===== config.mk =====
export PLATFORM = ihp-sg13g2
export DESIGN_NAME = bist_chain_ctrl_flat
export DESIGN_NICKNAME = d
export VERILOG_FILES = /design/src/rtl/bist_chain_ctrl_pkg.sv /design/src/rtl/bist_chain_ctrl_if.sv /design/src/rtl/bist_chain_ctrl_bit_counter.sv /design/src/rtl/bist_chain_ctrl.sv /design/src/flat_wrapper.sv
export SDC_FILE = /design/constraint.sdc
export NUM_CORES = 1
export LEC_CHECK = 0
export BUFFER_PORTS_ARGS = -buffer_cell sg13g2_buf_2
export CAP_MARGIN = 25
export CORE_MARGIN = 25
export CORE_UTILIZATION = 51
export DETAILED_ROUTE_END_ITERATION = 6
export PLACE_DENSITY = 0.79
export REMOVE_ABC_BUFFERS = 1
export SLEW_MARGIN = 20
export SYNTH_ARGS = -nofsm -noshare
export SYNTH_HDL_FRONTEND = slang
export SYNTH_HIERARCHICAL = 1
export SYNTH_SLANG_ARGS = --single-unit
export TNS_END_PERCENT = 100

===== constraint.sdc =====
create_clock -name clk -period 1.1 [get_ports clk]
set_input_delay 0.055 -clock clk [delete_from_list [all_inputs] [get_ports clk]]
set_output_delay 0.055 -clock clk [all_outputs]
set_load 0.01 [all_outputs]

===== src/rtl/bist_chain_ctrl_pkg.sv =====
// Shared encodings and helpers for the BIST chain sequencer.
package bist_ctrl_pkg;

  typedef enum logic [1:0] {
    OP_RESET   = 2'b00,
    OP_CAPTURE = 2'b01,
    OP_SHIFT   = 2'b10,
    OP_UPDATE  = 2'b11
  } op_e;

  typedef logic [2:0] state_t;

  localparam state_t IDLE  = 3'd0;
  localparam state_t RST   = 3'd1;
  localparam state_t SETUP = 3'd2;
  localparam state_t PULSE = 3'd3;
  localparam state_t HOLD  = 3'd4;
  localparam state_t DONE  = 3'd5;

  // Bits needed to hold 0..n-1, never less than one.
  function automatic int cnt_width(input int n);
    int w;
    w = 1;
    for (int i = 1; i < 31; i++) begin
      if ((1 << i) < n) w = i + 1;
    end
    return w;
  endfunction

endpackage


===== src/rtl/bist_chain_ctrl_if.sv =====
// Host command/response bus of the BIST chain sequencer.
interface bist_chain_ctrl_if #(
  parameter int CHAIN_LEN = 8
) ();

  logic                 cmd_valid;
  logic                 cmd_ready;
  logic [1:0]           cmd_op;
  logic [CHAIN_LEN-1:0] cmd_data;
  logic                 rsp_valid;
  logic [CHAIN_LEN-1:0] rsp_data;
  logic                 busy;

  modport master (
    output cmd_valid,
    output cmd_op,
    output cmd_data,
    input  cmd_ready,
    input  rsp_valid,
    input  rsp_data,
    input  busy
  );

  modport slave (
    input  cmd_valid,
    input  cmd_op,
    input  cmd_data,
    output cmd_ready,
    output rsp_valid,
    output rsp_data,
    output busy
  );

endinterface


===== src/rtl/bist_chain_ctrl_bit_counter.sv =====
// Loadable down-counter with terminal-count flag; times the shift loop and the reset hold.
module bist_bit_counter #(
  parameter int WIDTH = 3
) (
  input  logic             clk,
  input  logic             srst,
  input  logic             load,
  input  logic [WIDTH-1:0] load_val,
  input  logic             dec,
  output logic             tc
);

  logic [WIDTH-1:0] count_reg;

  always_ff @(posedge clk) begin
    if (srst) begin
      count_reg <= '0;
    end else if (load) begin
      count_reg <= load_val;
    end else if (dec && (count_reg != '0)) begin
      count_reg <= count_reg - 1'b1;
    end
  end

  assign tc = (count_reg == '0);

endmodule


===== src/rtl/bist_chain_ctrl.sv =====
// Sequencer driving one chain of BIST register cells: reset, capture, shift and update commands.
module bist_chain_ctrl
  import bist_ctrl_pkg::*;
#(
  parameter int CHAIN_LEN  = 8,
  parameter int RST_CYCLES = 2
) (
  input  logic             clk,
  input  logic             reset,
  bist_chain_ctrl_if.slave host,
  output logic             Shift_DR,
  output logic             BIST_Sh_t_clk,
  output logic             BIST_Com_t_clk,
  output logic             Test_Log_Res,
  output logic             chain_si,
  input  logic             chain_so
);

  localparam int CNT_MAX = (CHAIN_LEN > RST_CYCLES) ? CHAIN_LEN : RST_CYCLES;
  localparam int CNT_W   = cnt_width(CNT_MAX);

  state_t               state_reg, state_next;
  op_e                  op_reg;
  logic [CHAIN_LEN-1:0] tx_reg;
  logic [CHAIN_LEN-1:0] rx_reg;
  logic [CHAIN_LEN-1:0] rsp_data_reg;
  logic                 cmd_ready_reg;
  logic                 busy_reg;
  logic                 rsp_valid_reg;
  logic                 shift_dr_reg;
  logic                 sh_t_reg;
  logic                 com_t_reg;
  logic                 tlr_reg;
  logic                 chain_si_reg;

  logic                 accept;
  logic                 cnt_load;
  logic                 cnt_dec;
  logic [CNT_W-1:0]     cnt_load_val;
  logic                 cnt_tc;
  logic                 in_bit_window;

  assign accept = host.cmd_valid && cmd_ready_reg;

  bist_bit_counter #(
    .WIDTH (CNT_W)
  ) u_bit_cnt (
    .clk      (clk),
    .srst     (reset),
    .load     (cnt_load),
    .load_val (cnt_load_val),
    .dec      (cnt_dec),
    .tc       (cnt_tc)
  );

  always_comb begin
    state_next   = state_reg;
    cnt_load     = 1'b0;
    cnt_dec      = 1'b0;
    cnt_load_val = '0;
    case (state_reg)
      IDLE: begin
        if (accept) begin
          cnt_load = 1'b1;
          if (op_e'(host.cmd_op) == OP_RESET) begin
            state_next   = RST;
            cnt_load_val = CNT_W'(RST_CYCLES - 1);
          end else begin
            state_next   = SETUP;
            cnt_load_val = CNT_W'(CHAIN_LEN - 1);
          end
        end
      end
      RST: begin
        if (cnt_tc) state_next = DONE;
        else        cnt_dec    = 1'b1;
      end
      SETUP: state_next = PULSE;
      PULSE: state_next = HOLD;
      HOLD: begin
        // Only SHIFT loops; CAPTURE/UPDATE are a single strobe.
        if ((op_reg == OP_SHIFT) && !cnt_tc) begin
          cnt_dec    = 1'b1;
          state_next = SETUP;
        end else begin
          state_next = DONE;
        end
      end
      DONE:    state_next = IDLE;
      default: state_next = IDLE;
    endcase
  end

  assign in_bit_window = (state_reg == SETUP) || (state_reg == PULSE) || (state_reg == HOLD);

  // Cell-facing outputs are registered from the current state, so every strobe
  // and its setup/hold window lag the state by one cycle with identical spacing.
  always_ff @(posedge clk) begin
    if (reset) begin
      state_reg     <= IDLE;
      op_reg        <= OP_RESET;
      tx_reg        <= '0;
      rx_reg        <= '0;
      rsp_data_reg  <= '0;
      cmd_ready_reg <= 1'b0;
      busy_reg      <= 1'b0;
      rsp_valid_reg <= 1'b0;
      shift_dr_reg  <= 1'b0;
      sh_t_reg      <= 1'b0;
      com_t_reg     <= 1'b0;
      tlr_reg       <= 1'b0;
      chain_si_reg  <= 1'b0;
    end else begin
      state_reg     <= state_next;
      cmd_ready_reg <= (state_next == IDLE);
      busy_reg      <= (state_next != IDLE);

      if (accept) begin
        op_reg <= op_e'(host.cmd_op);
        tx_reg <= host.cmd_data;
      end else if (state_reg == HOLD) begin
        tx_reg <= {tx_reg[CHAIN_LEN-2:0], 1'b0};
      end

      if ((state_reg == SETUP) && (op_reg == OP_SHIFT)) begin
        rx_reg       <= {rx_reg[CHAIN_LEN-2:0], chain_so};
        chain_si_reg <= tx_reg[CHAIN_LEN-1];
      end else if (state_reg == DONE) begin
        chain_si_reg <= 1'b0;
      end

      shift_dr_reg  <= in_bit_window && (op_reg == OP_SHIFT);
      sh_t_reg      <= (state_reg == PULSE) && ((op_reg == OP_SHIFT) || (op_reg == OP_CAPTURE));
      com_t_reg     <= (state_reg == PULSE) && (op_reg == OP_UPDATE);
      tlr_reg       <= (state_reg == RST);
      rsp_valid_reg <= (state_reg == DONE);

      if ((state_reg == DONE) && (op_reg == OP_SHIFT)) begin
        rsp_data_reg <= rx_reg;
      end
    end
  end

  assign host.cmd_ready = cmd_ready_reg;
  assign host.busy      = busy_reg;
  assign host.rsp_valid = rsp_valid_reg;
  assign host.rsp_data  = rsp_data_reg;

  assign Shift_DR       = shift_dr_reg;
  assign BIST_Sh_t_clk  = sh_t_reg;
  assign BIST_Com_t_clk = com_t_reg;
  assign Test_Log_Res   = tlr_reg;
  assign chain_si       = chain_si_reg;

endmodule


===== src/flat_wrapper.sv =====
// flat-port wrapper written by rule: the top's interface ports become plain ports
module bist_chain_ctrl_flat import bist_ctrl_pkg::*;
#(
  parameter int CHAIN_LEN  = 8,
  parameter int RST_CYCLES = 2
)
  (clk, reset, Shift_DR, BIST_Sh_t_clk, BIST_Com_t_clk, Test_Log_Res, chain_si, chain_so, host_cmd_valid, host_cmd_op, host_cmd_data, host_cmd_ready, host_rsp_valid, host_rsp_data, host_busy);
  bist_chain_ctrl_if #(.CHAIN_LEN(CHAIN_LEN)) host_i ();
  input  logic clk;
  input  logic reset;
  output logic Shift_DR;
  output logic BIST_Sh_t_clk;
  output logic BIST_Com_t_clk;
  output logic Test_Log_Res;
  output logic chain_si;
  input  logic chain_so;
  input wire logic [$bits(host_i.cmd_valid)-1:0] host_cmd_valid;
  input wire logic [$bits(host_i.cmd_op)-1:0] host_cmd_op;
  input wire logic [$bits(host_i.cmd_data)-1:0] host_cmd_data;
  output wire logic [$bits(host_i.cmd_ready)-1:0] host_cmd_ready;
  output wire logic [$bits(host_i.rsp_valid)-1:0] host_rsp_valid;
  output wire logic [$bits(host_i.rsp_data)-1:0] host_rsp_data;
  output wire logic [$bits(host_i.busy)-1:0] host_busy;
  assign host_i.cmd_valid = host_cmd_valid;
  assign host_i.cmd_op = host_cmd_op;
  assign host_i.cmd_data = host_cmd_data;
  assign host_cmd_ready = host_i.cmd_ready;
  assign host_rsp_valid = host_i.rsp_valid;
  assign host_rsp_data = host_i.rsp_data;
  assign host_busy = host_i.busy;
  bist_chain_ctrl #(.CHAIN_LEN(CHAIN_LEN), .RST_CYCLES(RST_CYCLES)) u_core (.clk(clk), .reset(reset), .host(host_i), .Shift_DR(Shift_DR), .BIST_Sh_t_clk(BIST_Sh_t_clk), .BIST_Com_t_clk(BIST_Com_t_clk), .Test_Log_Res(Test_Log_Res), .chain_si(chain_si), .chain_so(chain_so));
endmodule

==> metrics.md, run 1 <==
| Metric | Value |
|---|---|
| Top cell type's share of synthesized area | `0.564` |
| Initial antenna violation count | `0` |
| Minimum clock period | `1.07 ns` |
| Fin Setup TNS | `0 ns` |
| Seq/Total Area, Yosys | `0.564` |
| Pwr dens | `835 nW/um^2` |
| Yosys reg bits | `40` |
| Fin Clk Skew | `0.00252 ns` |
| Synth area leaders | `dfrbpq_1 (56%), a21oi_1 (7.0%), nand2_1 (6.9%)` |
| Sw Ratio | `0.224` |
| Crit. End Element | `flop` |
| Reg clk slew, reported paths | `0.04 ns` |
| CP Depth | `7` |
| Crit path buf inv count | `3` |
| WL/cell | `19.9 microns` |
| Vias in the first global route | `1,616` |
| Pleak | `151 nW` |
| Unrepaired setup endpoints after global routing | `yes` |
| Io pins | `30` |
| Root Driver | `buf_4` |
| CP Cell Sequence | `nand2b_2 -> buf_8 -> nor4_2 -> buf_2 -> buf_8 -> nand2b_1 -> a21oi_2` |
| Sequential Power Share | `0.632` |
| Reg-to-reg slack, setup | `0.03 ns` |
| Fin crit share | `0.977` |
| Critical-path maximum fanout | `8` |
| Nets | `318` |
| Site Rows | `21` |
| Commonest cells post-synth | `dfrbpq_1 (40), nand2_1 (33), a21oi_1 (27), nor2_1 (16)` |
| Global route overflow | `0` |
| Largest family of logic cells by synthesized area | `simple AND/OR/NAND/NOR gates` |
| Setup violators final | `0` |
| YS warnings | `5` |
| Design area | `4390 sq um` |
| NetSw | `0.000820 W` |
| Gr usage total | `0.0477` |
| Non-filler cells, final | `302` |
| Post-DRT Antenna Nets | `0` |
| Hold crit path type | `in2reg` |
| Post-synth cell types | `28` |
| Most used cell, CP | `buf_8` |
| Hold_ws | `0.0122 ns` |
| Count leader, synth | `dfrbpq_1` |
| 1st-pass router iterations | `4` |
| Mux share of post-synthesis cell area | `0` |
| CTS Buf Count | `9` |
| Layout fillers | `334` |
| Metal3 WL post-DR | `2240 microns` |
| Worst path max stage delay | `0.19 ns` |
| Final Wtd Congestion | `0.481` |
| Worst IR Drop VDD | `0.0134 V` |
| CTS sink cnt | `40` |
| Pins over their slew limit | `0` |
| Comb pwr share | `0.207` |
| DRC errors left | `0` |
| Worst path top cell family by delay | `simple AND/OR/NAND/NOR gates` |
| Multi-input gate area | `1390 sq um` |
| Tap Count | `0` |
| Status | `completed` |
| Maxcap violations | `0` |
| Die ar. | `17,600 sq um` |
| Register area | `1960 sq um` |
| WP data arrival | `1.18 ns` |
| CTS tree | `built` |
| DIE WIDTH | `133 microns` |
| Pins over their fanout limit | `0` |
| Slew margin rel. | `0.913` |
| Worst Setup Start Kind | `flop` |
| Hold Path Stages | `3` |
| Initial core utilization | `0.534` |
| Complex-gate fraction of the synthesized area | `0.122` |
| Final Power | `0.00367 W` |
| Final Hold Vio Count | `0` |
| Routed vias/inst | `5.34` |
| Vias | `1,613` |
| Largest net degree at the start of global routing | `9` |
| Placed insts | `282` |
| Detail Route Metal4 WL | `144 microns` |
| R2r worst-path depth | `7` |
| Slowest cell on crit path | `nor4_2` |
| H-tree depth | `3` |
| Peak Freq | `0.931 GHz` |
| Std-Cell Core Area | `6520 sq um` |
| Die Y | `133 microns` |
| Layout cell share with drive strength beyond 1 | `0.222` |
| Clk network pwr share | `0.161` |
| Worst Path Required | `1.21 ns` |
| Post-synthesis xor/xnor area fraction | `0.00418` |
| Diodes inserted | `0` |
| Final WL | `6000 microns` |
| Mapped Area | `3480 sq um` |
| First-pass GRT wire length | `9460 microns` |
| CTS max path bufs | `2` |
| CP Class | `reg2reg` |
| Port buffer count | `29` |
| Syn_area_per_cell | `17.0 sq um` |
| Cells after Synth | `205` |
| Least-Margin Pin Slew | `0.219 ns` |
| Area delta synth->final | `26.4%` |
| Worst skew pair latency | `0.22 ns` |
| Post-synthesis simple-gate area fraction | `0.260` |
| Cell taking the most area after synthesis | `dfrbpq_1` |
| Internal power component | `0.00285 W` |
| Dpl hpwl | `4590 microns` |
| Dpl cell area | `4090 sq um` |
| Metal2 Wirelength | `3620 microns` |
| Initial DRC Count | `90` |
| Primary FF master, synth | `dfrbpq_1` |
[placed cells by master, fill, tap and decap left out, types with 2 or more instances in the layout]
cell,count
or2_2,3
tiehi,40
buf_1,26
nand2b_1,11
buf_8,3
nor2_1,16
dfrbpq_2,2
and3_1,7
buf_2,34
nor3_2,2
nor2b_1,2
nand3_1,5
inv_1,7
a221oi_1,9
nand2_2,5
o21ai_1,4
nand2_1,28
nor3_1,10
nor4_1,2
buf_4,9
a21oi_2,4
a21oi_1,23
nand3b_1,2
nand2b_2,2
dfrbpq_1,38
[metrics by stage]
stage | utilization | worst slack [ns]
2_1_floorplan | - | -0.356
3_3_place_gp | 0.627 | 0.0664
3_5_place_dp | 0.627 | 0.0111
4_1_cts | 0.650 | 0.000109
5_1_grt | 0.674 | -0.0370
6_report | 0.674 | 0.0258
[layer usage]
metal   GRT usage  share of wire  up-vias
Metal1          -              -      885
Metal2      0.130           0.60      695
Metal3     0.0671           0.37       33
Metal4    0.00157          0.024        0
Metal5          0              0        -
[final cells by class]
type / instances / area share
Inverter: 7 / 0.00867
Sequential cell: 40 / 0.447
Tie cell: 40 / 0.0661
Clock buffer: 9 / 0.0297
Multi-Input combinational cell: 142 / 0.316
Timing Repair Buffer: 64 / 0.133
[kinds of logic (layout without fill, tap and decap cells)]
family          count (synthesis)  count (layout)
simple gates                  100             100
compound gates                 41              41
buf+inv                        21              80
flops                          40              40
other cells                     2              40
xor+xnor                        1               1
[worst min-delay path: cells and delay by family]
kind / cells / cell delay (ns)
and+or+nand+nor: 2 / 0.09
buffers and inverters: 1 / 0.06
[final timing paths]
path / startpoint / endpoint
max: u_core/op_reg[0] / u_core/rx_reg[0]
min: host_cmd_data[6] / u_core/tx_reg[6]
min reg2reg: u_core/rx_reg[7] / u_core/host.rsp_data[7]
max reg2reg: u_core/op_reg[0] / u_core/rx_reg[0]
[what timing repair did]
action / CTS / global route
resized for setup: 0 / 16
hold buffers: 1 / 0
hold endpoints to repair: 1 / 0
setup buffers: 0 / 10
setup endpoints to repair: 0 / 22
[power groups by stage]
stage | combinational [W] | clock [W] | sequential [W]
2_1_floorplan | 0.000396 | 0 | 0.00236
5_1_grt | 0.000852 | 0.000664 | 0.00233
3_3_place_gp | 0.000691 | 0 | 0.00232
4_1_cts | 0.000718 | 0.000617 | 0.00231
3_5_place_dp | 0.000710 | 0 | 0.00233
6_report | 0.000760 | 0.000592 | 0.00232
Power figures use the tool's default switching activity.
==> run 2, diff against run 1 <==
--- a/config.mk
+++ b/config.mk
@@ -15,6 +15,5 @@
 export SLEW_MARGIN = 20
 export SYNTH_ARGS = -nofsm -noshare
 export SYNTH_HDL_FRONTEND = slang
-export SYNTH_HIERARCHICAL = 1
 export SYNTH_SLANG_ARGS = --single-unit
 export TNS_END_PERCENT = 100
==> run 2 against run 1 <==
Against the previous run:
- clock-buffer cell count did not move
- worst hold slack about the same
- sequential cell count unchanged
- critical path type unchanged
- largest power group unchanged
==> metrics.md, run 2 <==
| Metric | Value |
|---|---|
| Hold crit path type | `in2reg` |
| Routed vias/inst | `5.44` |
| Post-DRT Antenna Nets | `0` |
| Least-Margin Pin Slew | `0.192 ns` |
| Vias in the first global route | `1,598` |
| Peak Freq | `1.01 GHz` |
| Initial DRC Count | `127` |
| Fin Clk Skew | `0.00586 ns` |
| Final Wtd Congestion | `0.478` |
| Most frequent cells in the layout | `tiehi (40), dfrbpq_1 (39), buf_2 (33)` |
| Fin crit share | `0.904` |
| Vias | `1,600` |
| WP data arrival | `1.09 ns` |
| Cell taking the most area after synthesis | `dfrbpq_1` |
| Pwr dens | `868 nW/um^2` |
| Count leader, synth | `dfrbpq_1` |
| Diodes inserted | `0` |
| Setup WS pre-CTS | `0.0788 ns` |
| Port buffer count | `29` |
| Slew margin rel. | `0.924` |
| Largest net degree at the start of global routing | `9` |
| Commonest cells post-synth | `dfrbpq_1 (40), nand2_1 (33), a21oi_1 (29), nor2_1 (17), nor3_1 (15)` |
| Worst Setup Start Kind | `flop` |
| DRC errors left | `0` |
| Area delta synth->final | `23.1%` |
| Synth area leaders | `dfrbpq_1 (56%), a21oi_1 (7.6%), nand2_1 (6.9%)` |
| Die Y | `133 microns` |
| Crit. End Element | `flop` |
| DIE WIDTH | `133 microns` |
| Die ar. | `17,600 sq um` |
| Primary FF master, synth | `dfrbpq_1` |
| Worst skew pair latency | `0.23 ns` |
| Tap Count | `0` |
| Setup ws final | `0.106 ns` |
| Io pins | `30` |
| CP Class | `reg2reg` |
| Dpl hpwl | `4590 microns` |
| Mapped Area | `3480 sq um` |
| Critical-path maximum fanout | `7` |
| Unrepaired setup endpoints after global routing | `no` |
| Seq/Total Area, Yosys | `0.563` |
| Site Rows | `21` |
| Root Driver | `buf_4` |
| Reg clk slew, reported paths | `0.04 ns` |
| Final Power | `0.00372 W` |
| Pins over their fanout limit | `0` |
| CTS tree | `built` |
| Syn_area_per_cell | `16.9 sq um` |
| Final Hold Vio Count | `0` |
| H-tree depth | `3` |
| Pins over their slew limit | `0` |
| CTS Buf Count | `9` |
| Design area | `4290 sq um` |
| Layout cell share with drive strength beyond 1 | `0.167` |
| YS warnings | `1` |
| Status | `completed` |
| Cells after Synth | `206` |
| Post-synth cell types | `26` |
| 1st-pass router iterations | `4` |
| Initial core utilization | `0.534` |
| Worst Path Required | `1.19 ns` |
| WL/cell | `20.4 microns` |
| Pleak | `156 nW` |
| Initial antenna violation count | `0` |
| Commonest non-fill, non-tap cell in the layout | `tiehi` |
| Maxcap violations | `0` |
| Final WL | `6000 microns` |
| Dpl cell area | `4030 sq um` |
| Global route overflow | `0` |
| Gr usage total | `0.0508` |
| Std-Cell Core Area | `6520 sq um` |
| Yosys reg bits | `40` |
| CTS sink cnt | `40` |
| First-pass GRT wire length | `9960 microns` |
| Nets | `310` |
| CTS max path bufs | `2` |
| Worst IR Drop VDD | `0.00679 V` |
| Minimum clock period | `0.994 ns` |
| Top cell type's share of synthesized area | `0.563` |
| Setup violators final | `0` |
-- run 2: changes by cell type after synthesis, moves of 3 or more --
cell and change:
nand3_1 -3, nor3_1 +4, or2_2 -3, inv_1 -4, or2_1 +3
-- run 2: final timing paths --
path	endpoint	slack [ns]	startpoint	cells past startpoint
worst max-delay path	u_core.tx_reg[3]	0.11	u_core.state_reg[2]	5
worst min register to register	u_core.host.rsp_data[7]	0.30	u_core.rx_reg[7]	2
worst max register to register	u_core.tx_reg[3]	0.11	u_core.state_reg[2]	5
worst min-delay path	u_core.tx_reg[4]	0.01	host_cmd_data[4]	3
-- run 2: cell type report --
cell class              instances  area [sq um]
inverters                       3          16.3
clock buffers                   9           131
multi-input cells             147          1370
repair buffers                 55           521
flip-flops and latches         40          1960
tie cells                      40           290
fillers                       352          2230
-- run 2: power breakdown --
part           switching [W]  total [W]  internal [W]
Sequential          0.000112    0.00235       0.00223
Combinational       0.000440   0.000759      0.000319
Clock               0.000317   0.000617      0.000299
Total               0.000869    0.00372       0.00285
-- run 2: timing repair --
item                                    CTS  global route
hold endpoints to repair                  3             2
endpoints found under the setup margin    0            20
gates resized for setup                   0             6
setup buffers                             0             2
hold buffers                              3             2
-- run 2: critical path, cell delays in order (launching register included) --
cell      delay (ns)
dfrbpq_1        0.23
buf_1           0.16
buf_1           0.17
and3_1          0.15
a221oi_1        0.05
nor3_1          0.11
-- run 2: cells by family after synthesis --
family | after synthesis | synth area share
and+or+nand+nor | 103 | 0.262
AOI/OAI and AO/OA | 44 | 0.129
DFF | 40 | 0.563
buffers and inverters | 18 | 0.0438
other | 1 | 0.00208
-- run 2: per-layer routing --
layer   vias up  routed length [microns]  GRT usage
Metal1      877                        -          -
Metal2      700                     3630      0.146
Metal3       23                     2280     0.0671
Metal4        0                       95          0
Metal5        -                        0          0
-- run 2: stage by stage --
step	cells	setup TNS, ns	hold WS, ns	util
6_report	294	0	0.0120	0.658
5_1_grt	294	0	0.00787	0.658
4_1_cts	290	0	0.000948	0.646
3_5_place_dp	278	0	0.238	0.618
3_3_place_gp	278	0	0.229	0.618
2_1_floorplan	230	-0.0675	0.108	-
==> run 3, diff against run 2 <==
--- a/config.mk
+++ b/config.mk
@@ -5,6 +5,7 @@
 export SDC_FILE = /design/constraint.sdc
 export NUM_CORES = 1
 export LEC_CHECK = 0
+export ABC_AREA = 1
 export BUFFER_PORTS_ARGS = -buffer_cell sg13g2_buf_2
 export CAP_MARGIN = 25
 export CORE_MARGIN = 25
==> run 3 against run 2 <==
Against the previous run:
- clock skew decreased by 0.00062 ns
- sequential cell count unchanged
- critical path depth unchanged
- clock-buffer cell count unchanged
- via count decreased by 5.9%
- sequential share of layout area increased by 1.0 points
- worst hold slack improved by 0.015 ns
- setup slack got worse by 0.016 ns
- critical path type unchanged
- largest cell class unchanged
- largest power group unchanged
- highest routed layer unchanged
==> metrics.md, run 3 <==
| Metric | Value |
|---|---|
| Reg-to-reg slack, setup | `0.09 ns` |
| WP data arrival | `1.11 ns` |
| Port buffer count | `29` |
| Initial antenna violation count | `0` |
| Routed vias/inst | `4.99` |
| 1st-pass router iterations | `4` |
| Std-Cell Core Area | `6520 sq um` |
| Dpl hpwl | `4400 microns` |
| Die ar. | `17,600 sq um` |
| Unrepaired setup endpoints after global routing | `no` |
| Setup violators final | `0` |
| Final Wtd Congestion | `0.504` |
| Pleak | `165 nW` |
| CTS tree | `built` |
| Cells after Synth | `220` |
| Fin crit share | `0.919` |
| Multi-input gate area | `1260 sq um` |
| Pwr dens | `947 nW/um^2` |
| Maxcap violations | `0` |
| Worst path max stage delay | `0.26 ns` |
| Area delta synth->final | `20.0%` |
| Slew margin rel. | `0.933` |
| Synth area leaders | `dfrbpq_1 (56%), a21oi_1 (6.5%), o21ai_1 (5.2%)` |
| CTS sink cnt | `40` |
| Least-Margin Pin Slew | `0.169 ns` |
| DIE WIDTH | `133 microns` |
| Worst Setup Start Kind | `flop` |
| Hold Path Sink | `u_core.state_reg[0]` |
| Tap Count | `0` |
| Commonest cells post-synth | `dfrbpq_1 (40), inv_1 (26), a21oi_1 (25), o21ai_1 (20), nand2_1 (19)` |
| Gr usage total | `0.0458` |
| Crit. End Element | `flop` |
| Worst IR Drop VDD | `0.0109 V` |
| Initial core utilization | `0.536` |
| Peak Freq | `0.990 GHz` |
| Hold Path Stages | `2` |
| Largest net degree at the start of global routing | `9` |
| Hold wc startpoint | `reset` |
| Clk network pwr share | `0.151` |
| Final Power | `0.00397 W` |
| Pins over their fanout limit | `0` |
| Comb pwr share | `0.230` |
| Die Y | `133 microns` |
| Hold crit path type | `in2reg` |
| Reg clk slew, reported paths | `0.04 ns` |
| CTS Buf Count | `9` |
| DRC errors left | `0` |
| Internal power component | `0.00300 W` |
| Initial DRC Count | `115` |
| Primary FF master, synth | `dfrbpq_1` |
| Pins over their slew limit | `0` |
| Critical-path maximum fanout | `8` |
| Site Rows | `21` |
| Post-synth cell types | `25` |
| Sw Ratio | `0.244` |
| Count leader, synth | `dfrbpq_1` |
| CP Cell Sequence | `nand3_1 -> nand2b_1 -> buf_2 -> o21ai_1 -> a21oi_1` |
| R2r worst-path depth | `5` |
| Syn_area_per_cell | `15.9 sq um` |
| Final WL | `5560 microns` |
| Top cell type's share of synthesized area | `0.562` |
| Register area | `1960 sq um` |
| Worst skew pair latency | `0.22 ns` |
| Io pins | `30` |
| Layout cell share with drive strength beyond 1 | `0.182` |
| Final Hold Vio Count | `0` |
| Mapped Area | `3490 sq um` |
| Minimum clock period | `1.01 ns` |
| Slowest cell on crit path | `dfrbpq_1` |
| Fin Setup TNS | `0 ns` |
| H-tree depth | `3` |
| Worst reg2reg endpoint | `u_core.rx_reg[6]` |
| Yosys reg bits | `40` |
| Cell taking the most area after synthesis | `dfrbpq_1` |
| Vias in the first global route | `1,596` |
| Sequential Power Share | `0.619` |
| Nets | `318` |
| Global route overflow | `0` |
| NetSw | `0.000967 W` |
| CTS max path bufs | `2` |
| Diodes inserted | `0` |
| Fin Clk Skew | `0.00524 ns` |
| Layout fillers | `334` |
| Status | `completed` |
| YS warnings | `1` |
| Post-DRT Antenna Nets | `0` |
| Worst Path Required | `1.20 ns` |
| First-pass GRT wire length | `9150 microns` |
| Seq/Total Area, Yosys | `0.562` |
| Vias | `1,506` |
| Most frequent cells in the layout | `dfrbpq_1 (40), tiehi (40), buf_2 (31)` |
| R2R Path Start | `u_core.state_reg[1]` |
| WL/cell | `18.4 microns` |
| Root Driver | `buf_4` |
| CP Class | `reg2reg` |
## run 3: cell types whose count changed after synthesis, moves of 4 or more
cell,delta
a21oi_1,-4
a221oi_1,-8
and3_1,-8
buf_1,-7
inv_1,+23
nand2_1,-14
nand2_2,+4
nand2b_1,-11
nand3_1,+6
nor2b_1,+16
o21ai_1,+15
## run 3: metrics by stage
step | cells | cell area (sq um) | hold WS [ns] | worst slack (ns) | util
floorplan | 251 | 3700 | 0.108 | 0.0896 | -
global placement | 293 | 4050 | 0.256 | 0.126 | 0.622
detailed placement | 293 | 4050 | 0.258 | 0.0787 | 0.622
CTS | 302 | 4180 | 0.0217 | 0.0524 | 0.642
global route | 302 | 4190 | 0.0286 | 0.0113 | 0.643
finish | 302 | 4190 | 0.0274 | 0.0894 | 0.643
## run 3: worst max-delay path by stage
stage	to	start	slack, ns
6_report	u_core.rx_reg[6]	u_core.state_reg[1]	0.09
5_1_grt	u_core.host.busy	u_core.state_reg[1]	0.01
4_1_cts	u_core.rx_reg[6]	u_core.state_reg[1]	0.05
2_1_floorplan	u_core.chain_si	u_core.state_reg[1]	0.09
3_3_place_gp	u_core.rx_reg[1]	u_core.state_reg[1]	0.13
3_5_place_dp	u_core.rx_reg[4]	u_core.state_reg[1]	0.08
## run 3: worst max-delay path, delay by kind of cell (launching register included)
family | cells | cell delay [ns]
compound gates | 2 | 0.16
buf+inv | 1 | 0.14
flops | 1 | 0.26
simple gates | 2 | 0.32
## run 3: cell families (layout without fill, tap and decap cells)
kind of cell / Yosys count / after routing / share of synthesized area
compound gates: 46 / 46 / 0.120
xor+xnor: 3 / 3 / 0.0125
buf+inv: 39 / 82 / 0.0759
flops: 40 / 40 / 0.562
other cells: 1 / 40 / 0.00208
simple gates: 91 / 91 / 0.228
## run 3: area by class of cell
cell class | instances | area share
tie cells | 40 | 0.0693
multi-input cells | 140 | 0.300
inverters | 31 | 0.0451
flip-flops and latches | 40 | 0.468
repair buffers | 42 | 0.0862
clock buffers | 9 | 0.0312
## run 3: layer usage
metal	vias up	routed length (microns)	GRT usage
Metal1	865	-	-
Metal2	631	2980	0.113
Metal3	10	2520	0.0737
Metal4	0	54	0.00131
Metal5	-	0	0
## run 3: power groups by stage
stage	Combinational [W]	Sequential (W)	Clock, W
finish	0.000912	0.00246	0.000598
global route	0.00105	0.00247	0.000672
CTS	0.000910	0.00245	0.000622
detailed placement	0.000906	0.00248	0
global placement	0.000881	0.00247	0
floorplan	0.000678	0.00246	0
## run 3: repair_timing
action	CTS	global route
setup buffers	0	0
hold buffers	0	0
resized for setup	0	2
endpoints found under the setup margin	0	5
